==> config.mk <==
export PLATFORM = ihp-sg13g2
export DESIGN_NAME = inverse_cdf_sign_restore
export DESIGN_NICKNAME = d
export VERILOG_FILES = /design/src/rtl/inverse_cdf_sign_restore.sv
export SDC_FILE = /design/constraint.sdc
export NUM_CORES = 1
export LEC_CHECK = 0
export ABC_AREA = 1
export BUFFER_PORTS_ARGS = -buffer_cell sg13g2_buf_4
export CORE_MARGIN = 25
export CORE_UTILIZATION = 60
export DETAILED_ROUTE_END_ITERATION = 6
export PLACE_DENSITY_LB_ADDON = 0.12
export REMOVE_ABC_BUFFERS = 1
export SLEW_MARGIN = 30
export SYNTH_ARGS = -nofsm -noshare
export SYNTH_HDL_FRONTEND = slang
export SYNTH_SLANG_ARGS = --single-unit
==> constraint.sdc <==
create_clock -name clk -period 5.3 [get_ports clk]
set_input_delay 1.06 -clock clk [delete_from_list [all_inputs] [get_ports clk]]
set_output_delay 1.06 -clock clk [all_outputs]
set_load 0.05 [all_outputs]
==> src/rtl/inverse_cdf_sign_restore.sv <==
// Sign-restore stage for the inverse-CDF datapath: pairs each unsigned |z| magnitude with the
// negate flag queued by the fold stage, clamps it to the signed range and applies the sign.
module inverse_cdf_sign_restore #(
  parameter int unsigned WIDTH = 32,
  parameter int unsigned QINT  = 16,
  parameter int unsigned DEPTH = 16
) (
  input  logic                     clk,
  input  logic                     rst_n,
  input  logic                     flag_valid,
  input  logic                     negate,
  output logic                     flag_ready,
  input  logic                     mag_valid,
  input  logic [WIDTH-1:0]         mag,
  output logic                     mag_ready,
  output logic                     z_valid,
  output logic [WIDTH-1:0]         z,
  input  logic                     z_ready,
  output logic                     sat,
  output logic [$clog2(DEPTH):0]   flag_count
);

  localparam int unsigned PtrW = $clog2(DEPTH);
  localparam int unsigned CntW = PtrW + 1;
  localparam logic [WIDTH-1:0] MaxPos = {1'b0, {(WIDTH-1){1'b1}}};

  if (QINT > WIDTH || DEPTH < 2 || (DEPTH & (DEPTH - 1)) != 0) begin : g_param_check
    $error("inverse_cdf_sign_restore: bad QINT/DEPTH parameters");
  end

  logic [DEPTH-1:0] flag_mem_q;
  logic [PtrW-1:0]  wr_ptr_q, rd_ptr_q;
  logic [CntW-1:0]  count_q, count_d;
  logic             z_valid_q, z_valid_d;
  logic [WIDTH-1:0] z_q, z_d;
  logic             sat_q, sat_d;
  logic             push, pop;
  logic [WIDTH-1:0] mag_clamp;

  always_comb begin
    // count never exceeds DEPTH, so its MSB alone marks a full queue
    flag_ready = !count_q[CntW-1];
    mag_ready  = (count_q != '0) && (!z_valid_q || z_ready);
    push       = flag_valid && flag_ready;
    pop        = mag_valid && mag_ready;

    count_d = count_q;
    if (push && !pop) begin
      count_d = count_q + CntW'(1);
    end else if (pop && !push) begin
      count_d = count_q - CntW'(1);
    end

    mag_clamp = mag[WIDTH-1] ? MaxPos : mag;

    z_valid_d = z_valid_q;
    z_d       = z_q;
    sat_d     = sat_q;
    if (pop) begin
      z_valid_d = 1'b1;
      sat_d     = mag[WIDTH-1];
      z_d       = flag_mem_q[rd_ptr_q] ? (~mag_clamp + WIDTH'(1)) : mag_clamp;
    end else if (z_ready) begin
      z_valid_d = 1'b0;
    end
  end

  always_ff @(posedge clk or negedge rst_n) begin
    if (!rst_n) begin
      flag_mem_q <= '0;
      wr_ptr_q   <= '0;
      rd_ptr_q   <= '0;
      count_q    <= '0;
      z_valid_q  <= 1'b0;
      z_q        <= '0;
      sat_q      <= 1'b0;
    end else begin
      if (push) begin
        flag_mem_q[wr_ptr_q] <= negate;
        wr_ptr_q             <= wr_ptr_q + PtrW'(1);
      end
      if (pop) begin
        rd_ptr_q <= rd_ptr_q + PtrW'(1);
      end
      count_q   <= count_d;
      z_valid_q <= z_valid_d;
      z_q       <= z_d;
      sat_q     <= sat_d;
    end
  end

  assign z_valid    = z_valid_q;
  assign z          = z_q;
  assign sat        = sat_q;
  assign flag_count = count_q;

endmodule

## Word-level counts from Yosys, hierarchy flattened

Cells that the tools add are included.

| word-level totals | value |
|---|---|
| flip-flop bits (word level) | 63 |
| bits of input ports | 38 |

| cells by class | value |
|---|---|
| muxes and demuxes | 11 |
| reductions and logical operators | 14 |
| bitwise operators | 1 |
| $add $sub $neg | 5 |
| order comparisons | 3 |

Operators by type and width:

| kind | count |
|---|---|
| 32-bit by 1-bit adder with 32-bit output, second input constant | 1 |
| 32-bit 2-to-1 mux | 1 |
| 31-bit NOT with 32-bit output | 1 |
| 31-bit 2-to-1 mux | 1 |
| 16-bit bitwise mux | 1 |
| 4-bit by 5-bit < comparator with 1-bit output, second input constant | 2 |
| 5-bit 2-to-1 mux | 2 |
| 4-bit by 1-bit adder with 4-bit output, second input constant | 2 |
| 1-bit logical AND | 6 |
| 5-bit by 1-bit adder with 5-bit output, second input constant | 1 |
| 5-bit nonzero test | 1 |
| 5-bit by 1-bit subtractor with 5-bit output, second input constant | 1 |
| 1-bit binary-select mux with 4-bit select | 1 |
| 1-bit demux with 4-bit select | 1 |
| 4-bit by 1-bit >= comparator with 1-bit output, second input constant | 1 |
| 1-bit zero test | 4 |
| 1-bit 2-to-1 mux | 4 |
| 2-bit nonzero test | 2 |
| 1-bit logical OR | 1 |

## Logic depth before layout (Yosys ltp)

Gate-level depths: netlist of the first run.

| logic depth | value |
|---|---|
| depth after elaboration | 7 |
| depth in mapped cells | 16 |
| mapped depth without buffers | 16 |

## Worst setup path before layout of the first run

Ideal clock, no wire load.

| timing | value |
|---|---|
| kind | in2reg |
| start | in mag[31] |
| end | reg z_q[29] (netlist: z[29]) |
| data arrival time | 2.588 ns |
| setup slack | 2.592 ns |
| data required time | 5.180 ns |
| setup time | 0.120 ns |
| stages on the path | 13 |
| path through | buf_8 > nor2_2 > nand4_1 > nor3_2 > nand4_1 > nor3_2 > nand4_1 > nor3_2 > nand4_1 > nand2_1 > nand4_1 > nand3_1 > nand2_1 |

| on the way | value |
|---|---|
| longest elaborated chain between the ends | 4 |

Ends and longest elaborated chain:

| item | RTL line | RTL |
|---|---|---|
| start: declaration | 14 | `input logic [WIDTH-1:0] mag,` |
| 31-bit 2-to-1 mux * | 54 | `mag_clamp = mag[WIDTH-1] ? MaxPos : mag;` |
| 31-bit NOT with 32-bit output | 62 | `z_d = flag_mem_q[rd_ptr_q] ? (~mag_clamp + WIDTH'(1)) : mag_clamp;` |
| 32-bit by 1-bit adder with 32-bit output | 62 |  |
| 32-bit 2-to-1 mux * | 62 |  |
| end signal: assignment | 87 | `z_q <= z_d;` |
| end: declaration | 35 | `logic [WIDTH-1:0] z_q, z_d;` |

Mark *: on every way between the ends. The rest lies on a longest branch, timed or not.
A chain may end at the register's enable or synchronous reset.

## Worst setup path in the final report of the first run

Ends and elaborated chain as after synthesis.

==> out/results.ini, run 1 <==
[die]
tapCellCount=0
ioPinCount=79
num_rows=26
starting_utilization_of_the_core_area_pct=63.6
die-area_sq_um=23500
die_width_um=153
die_height_um=153
design.core.area_sq_um=10100

[synth]
synth.ff_latch_count=63
ys_seq_area_share_pct=48.1
syn-cell-area_sq_um=6420
yosys.cell_count.top_type=sg13g2_nor2_1
synthDominantCellAreaShare_pct=48.1
synthDistinctLibCells=28
synth_largest_area_cell=sg13g2_dfrbpq_1
yosys_warnings=1
synth.area.top_cells=sg13g2_dfrbpq_1 48%, sg13g2_nor2_1 9.3%, sg13g2_nand2_1 7.6%, sg13g2_xnor2_1 7.0%, sg13g2_o21ai_1 6.2%
synthCells=446
post_synth_most_frequent_cells=82 x sg13g2_nor2_1, 67 x sg13g2_nand2_1, 63 x sg13g2_dfrbpq_1, 44 x sg13g2_inv_1, 44 x sg13g2_o21ai_1
dominantRegCellSynth=sg13g2_dfrbpq_1
synthesis.area_per_instance_sq_um=14.4

[route]
wl_per_cell_um=22.6
detail_route.wirelength_mm=12.6
postRouteAntennaNets=0
drt_iter0_drc=168
firstDrtPassIters=4
detailroute.via_count=3220
viasPerCell=5.77
drc=0

[clock_tree]
cts_sinks=63
htree_levels=4
post_cts.repair.setup_buffers=0
cts_resized=0
path_clk_slew_ns=0.03
cts_hold_repair.buffers=0
clock-root-buffer=sg13g2_buf_4
cts_max_path_buffers=2
worst_skew_pair.late_latency_ns=0.33
clock_tree_from_tritoncts=done
number_of_buffers_created_by_cts=17

[sta]
final_min_period_over_clock_period_pct=50.7
skew_ns=0.00295
drv_fanout=1
worst_slew_pin_slew_ns=0.311
final.min_clock_period_ns=2.69
setup_viol=0
timing.setup.tns_ns=0
timing.final.max_slew_violations=0
rsz0062_at_grt=no
relSlewSlack_pct=87.6
timing.fmax_mhz=372
hold_violations=0

[power]
p_sw_share_pct=34.6
p_int_mw=1.53
power.share.clock_pct=15.1
power_density_over_the_cells_nw_per_um2=291
power.share.combinational_pct=41.6
p_leak_nw=186
p_switching_mw=0.810
share_seq_of_total_power_pct=43.3
vdd.ir_drop.worst_v=0.00215
report.power.total_mw=2.34

[worst_setup_path]
r2r_cells=15
timing.critical_path.fanout_max=4
timing.critical_path.to_type=flip-flop
crit_type=input port to flip-flop
worstPathArrival_ns=2.90
timing.critical_path.required_ns=5.51
startpoint_type=input port

[layout]
post-route-cell-area_sq_um=8050
area_growth_syn_to_layout_pct=25.4
layout.area.seq_sq_um=3090
layout.nets=597
insertedDiodeCount=0
final_cell_count_no_fill=558
share_of_final_layout_standard_cells_stronger_than_drive_strength_1_pct=18.1
combined_area_of_the_multi_input_logic_cells_sq_um=2960
final.fill_count=428

[hold_path]
worstHoldPathCells=2
holdCritPathClass=flip-flop to flip-flop

[placed_design]
gp_routability_congestion=0.524
portBuffers=78
dp_hpwl_mm=10.3
place_inst=540
dpl-instance-area_sq_um=7650

[run_status]
failed_checks=fanout limit
run_status=finished, violations left

[grt]
overflow=0
first_global_vias=3381
grt_first_pass_wirelength_mm=20.6
grt_start_max_net_pins=17
antenna_violations_before_repair=0
globalRouteTotalUtil_pct=7.65

[flow_run]
max-cap-violations=0

[power groups by stage]
stage | combinational (mW) | clock (mW) | sequential, mW
floorplan | 0.458 | 0 | 1.20
global placement | 0.958 | 0 | 1.02
detailed placement | 0.976 | 0 | 1.02
CTS | 0.982 | 0.361 | 1.02
global route | 1.07 | 0.383 | 1.03
finish | 0.972 | 0.354 | 1.01
[layout make-up]
type / count / share of cell area [%]
sequential: 63 / 38.4
multi-input combinational: 323 / 36.8
timing repair buffer: 110 / 17.0
clock buffer: 17 / 4.87
inverter: 44 / 2.98
clock inverter: 1 / 0.0677
[kinds of logic (layout without fill, tap and decap cells)]
| group | count (synthesis) | in the layout | synth area share, % |
|---|---|---|---|
| and+or+nand+nor | 200 | 200 | 25.1 |
| DFF | 63 | 63 | 48.1 |
| muxes | 1 | 1 | 0.283 |
| AOI/OAI and AO/OA | 86 | 86 | 12.6 |
| buffers and inverters | 60 | 172 | 5.82 |
| xor gates and xnor gates | 36 | 36 | 8.14 |
[worst max-delay path: stages]
cell	delay, ns
sg13g2_buf_4	0.06
sg13g2_nor2_2	0.10
sg13g2_nand4_1	0.22
sg13g2_nor3_2	0.15
sg13g2_nand4_1	0.20
sg13g2_nor3_2	0.16
sg13g2_nand4_1	0.26
sg13g2_nor3_2	0.18
sg13g2_nand4_1	0.18
sg13g2_nand2_1	0.11
sg13g2_nand4_1	0.11
sg13g2_nand3_1	0.06
sg13g2_nand2_1	0.05
[state kept, by name (all words and copies together) (netlist names)]
| register | flops |
|---|---|
| flag_count | 5 |
| flag_mem_q | 16 |
| rd_ptr_q | 4 |
| sat | 1 |
| wr_ptr_q | 4 |
| z | 32 |
| z_valid | 1 |
[path summary, 6_finish.rpt]
kind,start,end,slack (ns)
setup / recovery,mag[31],z[29]$_DFFE_PN0P_,2.61
setup reg to reg,flag_count[4]$_DFFE_PN0P_,flag_count[4]$_DFFE_PN0P_,3.41
hold reg to reg,flag_mem_q[9]$_DFFE_PN0P_,flag_mem_q[9]$_DFFE_PN0P_,0.29
hold / removal,flag_mem_q[9]$_DFFE_PN0P_,flag_mem_q[9]$_DFFE_PN0P_,0.29
min in group asynchronous,rst_n,z[25]$_DFFE_PN0P_,1.13
max in group asynchronous,rst_n,flag_count[0]$_DFFE_PN0P_,3.48
[cells in the final DEF (no fill, tap or decap)]
cell             netlist  final
sg13g2_inv_1          44     45
sg13g2_mux2_1          1      1
sg13g2_nand2_1        67     67
sg13g2_nand3_1        12     12
sg13g2_a221oi_1        3      3
sg13g2_and3_1          1      1
sg13g2_nand2b_1        7      7
sg13g2_o21ai_1        44     44
sg13g2_xor2_1          5      5
sg13g2_nand2_2         1      1
sg13g2_and2_1          1      1
sg13g2_a21oi_1        35     35
sg13g2_dfrbpq_1       63     63
sg13g2_a22oi_1         2      2
sg13g2_nor2_2          1      1
sg13g2_nor2b_2         1      1
sg13g2_xnor2_1        31     31
sg13g2_nand3b_1        5      5
sg13g2_nor2b_1         4      4
sg13g2_nor4_1          1      1
sg13g2_nand4_1         7      7
sg13g2_nor2_1         82     82
sg13g2_buf_4           0     79
sg13g2_buf_8           1     16
sg13g2_nor3_2          3      3
sg13g2_nor3_1          7      7
sg13g2_a21o_1          2      2
sg13g2_buf_1          14     32
[metal layers]
metal / vias up / track usage, % / wire, um
Metal2: 1428 / 19.8 / 6780
Metal5: - / 0 / 0
Metal4: 0 / 0.249 / 388
Metal1: 1719 / - / -
Metal3: 73 / 11.6 / 5430
[stage by stage]
step	hold slack, ns	utilization (%)	setup WS (ns)
CTS	0.291	79.7	2.66
global route	0.313	79.7	2.40
global placement	0.277	75.8	2.41
finish	0.292	79.7	2.61
floorplan	0.266	-	1.87
detailed placement	0.281	75.8	2.31
Power figures use the tool's default switching activity.
==> inputs of run 2 (changes only) <==
--- a/config.mk
+++ b/config.mk
@@ -8,7 +8,7 @@
 export ABC_AREA = 1
 export BUFFER_PORTS_ARGS = -buffer_cell sg13g2_buf_4
 export CORE_MARGIN = 25
-export CORE_UTILIZATION = 60
+export CORE_UTILIZATION = 50
 export DETAILED_ROUTE_END_ITERATION = 6
 export PLACE_DENSITY_LB_ADDON = 0.12
 export REMOVE_ABC_BUFFERS = 1
==> constraint.sdc (replaced) <==
create_clock -name clk -period 2.46 [get_ports clk]
set_input_delay 0.492 -clock clk [delete_from_list [all_inputs] [get_ports clk]]
set_output_delay 0.492 -clock clk [all_outputs]
set_load 0.05 [all_outputs]
==> out/results.ini, run 2 (synthesis results as in run 1) <==
[run_status]
run_status=finished, violations left
failed_checks=fanout limit

[die]
ioPinCount=79
starting_utilization_of_the_core_area_pct=51.9
die_width_um=163
num_rows=29
design.core.area_sq_um=12400
die-area_sq_um=26700
tapCellCount=0
die_height_um=163

[placed_design]
pre_cts_slack_ns=-0.0323
portBuffers=78
gp_routability_congestion=0.518
dpl-instance-area_sq_um=7640
place_inst=539
dp_hpwl_mm=10.6

[sta]
timing.final.max_slew_violations=0
whs_ns=0.294
setup_viol=0
timing.fmax_mhz=480
timing.setup.tns_ns=0
finalWorstSetupSlack_ns=0.376
worst_slew_pin_slew_ns=0.339
drv_fanout=1
final_min_period_over_clock_period_pct=84.7
relSlewSlack_pct=86.5
skew_ns=0.00478
hold_violations=0
final.min_clock_period_ns=2.08
rsz0062_at_grt=no

[worst_setup_path]
timing.critical_path.slowest_cell_delay_ns=0.22
critPathTopFamily=simple AND/OR/NAND/NOR gates
worstPathArrival_ns=2.28
timing.critical_path.required_ns=2.66
cell_type_with_the_highest_occurrence_count_on_the_critical_path=sg13g2_nand4_1
timing.critical_path.fanout_max=4
cpMaxStageDelayCell=sg13g2_nand4_1
startpoint_type=input port
rrSetupSlack_ns=0.56
critPathBufInv=2
timing.critical_path.to_type=flip-flop
sequence_of_cells_on_the_critical_path=buf_4 -> nor2_2 -> nand4_1 -> nor3_2 -> nand4_1 -> nor3_2 -> nand4_1 -> nor2_1 -> nand2_1 -> inv_1 -> nand4_1 -> nand2_1 -> nor2_1 -> nand3b_1 -> o21ai_1
crit_type=input port to flip-flop

[hold_path]
holdCritPathClass=flip-flop to flip-flop

[clock_tree]
clock-root-buffer=sg13g2_buf_4
worst_skew_pair.late_latency_ns=0.33
clock_tree_from_tritoncts=done
path_clk_slew_ns=0.03
number_of_buffers_created_by_cts=17
cts_sinks=63
htree_levels=4
cts_max_path_buffers=2
cts_resized=0

[route]
wl_per_cell_um=23.4
firstDrtPassIters=4
drc=0
postRouteAntennaNets=0
viasPerCell=5.73
detail_route.wirelength_mm=13.0
drt_iter0_drc=231
detailroute.via_count=3196

[layout]
share_of_final_layout_standard_cells_stronger_than_drive_strength_1_pct=18.1
post-route-cell-area_sq_um=8050
layout.nets=597
final_common_cell=sg13g2_nor2_1
final.fill_count=658
layout_common_cells=82 x sg13g2_nor2_1, 79 x sg13g2_buf_4, 67 x sg13g2_nand2_1
area_growth_syn_to_layout_pct=25.4
insertedDiodeCount=0
final_cell_count_no_fill=558
largest_register_ff_count=32

[grt]
grt_first_pass_wirelength_mm=20.9
grt_start_max_net_pins=17
first_global_vias=3325
globalRouteTotalUtil_pct=7.00
overflow=0
antenna_violations_before_repair=0

[power]
power_density_over_the_cells_nw_per_um2=628
p_leak_nw=317
vdd.ir_drop.worst_v=0.00612

[flow_run]
max-cap-violations=0

[run 2: cell counts in the layout (fill, tap and decap cells not counted)]
No cell type changed its count.
[run 2: power by group]
part | internal [mW] | switching [mW] | total, mW
clock | 0.490 | 0.275 | 0.765
combinational | 0.809 | 1.30 | 2.11
sequential | 2.00 | 0.184 | 2.18
[run 2: layout make-up]
class | instances | area (sq um) | area share, %
Clock buffer | 17 | 392 | 4.87
Sequential cell | 63 | 3090 | 38.4
Timing Repair Buffer | 110 | 1360 | 17.0
Inverter | 44 | 240 | 2.98
Clock inverter | 1 | 5.44 | 0.0677
Multi-Input combinational cell | 323 | 2960 | 36.8
[run 2: timing repair]
action	4_1_cts	5_1_grt
setup buffers	0	1
hold buffers	0	0
endpoints found under the setup margin	0	1
[run 2: path summary, 6_finish.rpt]
| kind | depth (start not counted) | from | endpoint |
|---|---|---|---|
| worst max-delay path | 15 | mag[31] | z[30]$_DFFE_PN0P_ |
| worst min-delay path | 2 | flag_mem_q[1]$_DFFE_PN0P_ | flag_mem_q[1]$_DFFE_PN0P_ |
| worst max register to register | 15 | flag_count[4]$_DFFE_PN0P_ | flag_count[4]$_DFFE_PN0P_ |
| worst min register to register | 2 | flag_mem_q[1]$_DFFE_PN0P_ | flag_mem_q[1]$_DFFE_PN0P_ |
| max in group asynchronous | 3 | rst_n | wr_ptr_q[0]$_DFFE_PN0P_ |
| min in group asynchronous | 1 | rst_n | z[30]$_DFFE_PN0P_ |
[run 2: stage by stage]
stage	util [%]	total power, mW
after global placement	61.8	4.28
after detailed placement	61.8	4.32
final	65.1	5.05
after floorplan	-	3.58
after CTS	65.0	5.10
after global routing	65.1	5.38
[run 2: tightest hold or removal path, stage by stage, from the launching register on]
cell,delay (ns)
sg13g2_dfrbpq_1,0.18
sg13g2_nand2_1,0.04
sg13g2_o21ai_1,0.04
[run 2: layer usage]
metal,global-route usage [%],vias to the layer above,wire length [um],share of wire [%]
Metal1,-,1718,-,-
Metal4,0.0343,7,358,2.7
Metal2,18.1,1391,7100,54
Metal3,10.7,80,5550,43
Metal5,0,-,25,0.19
==> inputs of run 3 (changes only) <==
==> constraint.sdc (replaced) <==
create_clock -name clk -period 1.9 [get_ports clk]
set_input_delay 0.38 -clock clk [delete_from_list [all_inputs] [get_ports clk]]
set_output_delay 0.38 -clock clk [all_outputs]
set_load 0.05 [all_outputs]
==> out/results.ini, run 3 (synthesis results as in run 1) <==
[grt]
use_metal4_pct=0.172
antenna_violations_before_repair=0
grtUsagemetal3_pct=11.2
grt_start_max_net_pins=17
grt_first_pass_wirelength_mm=21.8
first_global_vias=3400
grt_util_metal2_pct=18.8
overflow=0
globalRouteTotalUtil_pct=7.34
grt_most_used_layer=Metal2

[flow_run]
max-cap-violations=0

[power]
power_density_over_the_cells_nw_per_um2=795
p_leak_nw=305
vdd.ir_drop.worst_v=0.0132

[worst_setup_path]
cpMaxStageDelayCell=sg13g2_nand4_1
crit_type=input port to flip-flop
rrSetupSlack_ns=0.19
reg2reg_from=flag_count[4]$_DFFE_PN0P_
worstSetupStartpoint=mag[2]
timing.critical_path.fanout_max=3
critPathTopFamily=simple AND/OR/NAND/NOR gates
worstPathArrival_ns=1.94
regToRegEndpoint=flag_count[4]$_DFFE_PN0P_
timing.critical_path.slowest_cell_delay_ns=0.19
timing.critical_path.required_ns=2.11
cell_type_with_the_highest_occurrence_count_on_the_critical_path=sg13g2_nand4_1
sequence_of_cells_on_the_critical_path=buf_4 -> inv_1 -> nand4_1 -> nor3_2 -> nand4_1 -> nor3_2 -> nand4_1 -> nor3_2 -> nand4_1 -> nand2_1 -> nand4_1 -> nand3_1 -> nand2_1
startpoint_type=input port
r2r_cells=15
timing.critical_path.to_type=flip-flop
critPathBufInv=2

[layout]
layout_common_cells=81 x sg13g2_nor2_1, 77 x sg13g2_buf_4, 66 x sg13g2_nand2_1
largest_register_ff_count=32
insertedDiodeCount=0
final_cell_count_no_fill=583
area_growth_syn_to_layout_pct=29.1
final.fill_count=645
final_common_cell=sg13g2_nor2_1
layout.nets=622
share_of_final_layout_standard_cells_stronger_than_drive_strength_1_pct=18.7

[clock_tree]
cts_sinks=63
cts_max_path_buffers=2
htree_levels=4
path_clk_slew_ns=0.03
number_of_buffers_created_by_cts=17
clock-root-buffer=sg13g2_buf_4
worst_skew_pair.late_latency_ns=0.33
cts_hold_repair.buffers=0
clock_tree_from_tritoncts=done

[route]
wl_per_cell_um=23.2
postRouteAntennaNets=0
detailroute.via_count=3264
drc=0
viasPerCell=5.60
firstDrtPassIters=4
detail_route.wirelength_mm=13.5
drt_iter0_drc=222

[sta]
timing.fmax_mhz=579
timing.final.max_slew_violations=0
rsz0062_at_grt=yes
drv_fanout=1
final_min_period_over_clock_period_pct=90.9
skew_ns=0.00608
worst_slew_pin_slew_ns=0.325
timing.setup.tns_ns=0
relSlewSlack_pct=87.0
final.min_clock_period_ns=1.73
hold_violations=0
setup_viol=0

[placed_design]
portBuffers=78
place_inst=563
gp_routability_congestion=0.519
dp_hpwl_mm=11.0

[die]
tapCellCount=0
die-area_sq_um=26700
starting_utilization_of_the_core_area_pct=51.9
design.core.area_sq_um=12400
ioPinCount=79
die_height_um=163
num_rows=29
die_width_um=163

[hold_path]
holdCritPathClass=input port to asynchronous set/reset pin

[run_status]
run_status=finished, violations left
failed_checks=fanout limit

## run 3: cell count changes in the layout (fill, tap and decap cells not counted), moves of 2 or more
cell,delta
sg13g2_inv_1,-2
sg13g2_buf_2,+4
sg13g2_buf_1,+21
sg13g2_inv_2,+2
sg13g2_buf_4,-2
## run 3: layout make-up
type                       count  area (sq um)  share of cell area, %
clock inverter                 1          5.44                 0.0657
sequential                    63          3090                   37.3
clock buffer                  17           392                   4.73
inverter                      44           243                   2.93
timing repair buffer         135          1590                   19.2
multi-input combinational    323          2960                   35.8
## run 3: stage by stage
stage	power (mW)	hold WS, ns	cell area [sq um]	utilization (%)	setup slack [ns]
after floorplan	4.63	0.266	6280	-	-1.09
after global placement	5.56	0.278	7820	63.3	-0.0375
after detailed placement	5.62	0.287	7820	63.3	-0.107
after CTS	6.65	0.262	8220	66.5	0.219
after global routing	7.03	0.244	8280	67.0	-0.00595
final	6.58	0.273	8280	67.0	0.173
## run 3: what timing repair did
item / 4_1_cts / 5_1_grt
resized for setup: 0 / 7
setup endpoints to repair: 0 / 1
hold endpoints to repair: 0 / 0
setup buffers: 0 / 2
## run 3: report_power, final
group | internal (mW) | switching, mW | total (mW)
Sequential | 2.59 | 0.249 | 2.84
Clock | 0.635 | 0.366 | 1.00
Combinational | 1.07 | 1.67 | 2.75
## run 3: how the worst max path moves through the flow
| stage | to | cells past startpoint | slack [ns] |
|---|---|---|---|
| 3_5_place_dp | z[30]$_DFFE_PN0P_ | 15 | -0.11 |
| 2_1_floorplan | flag_count[4]$_DFFE_PN0P_ | 15 | -1.09 |
| 4_1_cts | flag_count[4]$_DFFE_PN0P_ | 15 | 0.22 |
| 5_1_grt | z[30]$_DFFE_PN0P_ | 15 | -0.006 |
| 3_3_place_gp | z[30]$_DFFE_PN0P_ | 15 | -0.04 |
| 6_report | z[29]$_DFFE_PN0P_ | 13 | 0.17 |
## run 3: layer usage
layer | share of wire [%] | routed length, um
Metal5 | 0 | 0
Metal4 | 1.6 | 220
Metal3 | 43 | 5780
Metal2 | 56 | 7500
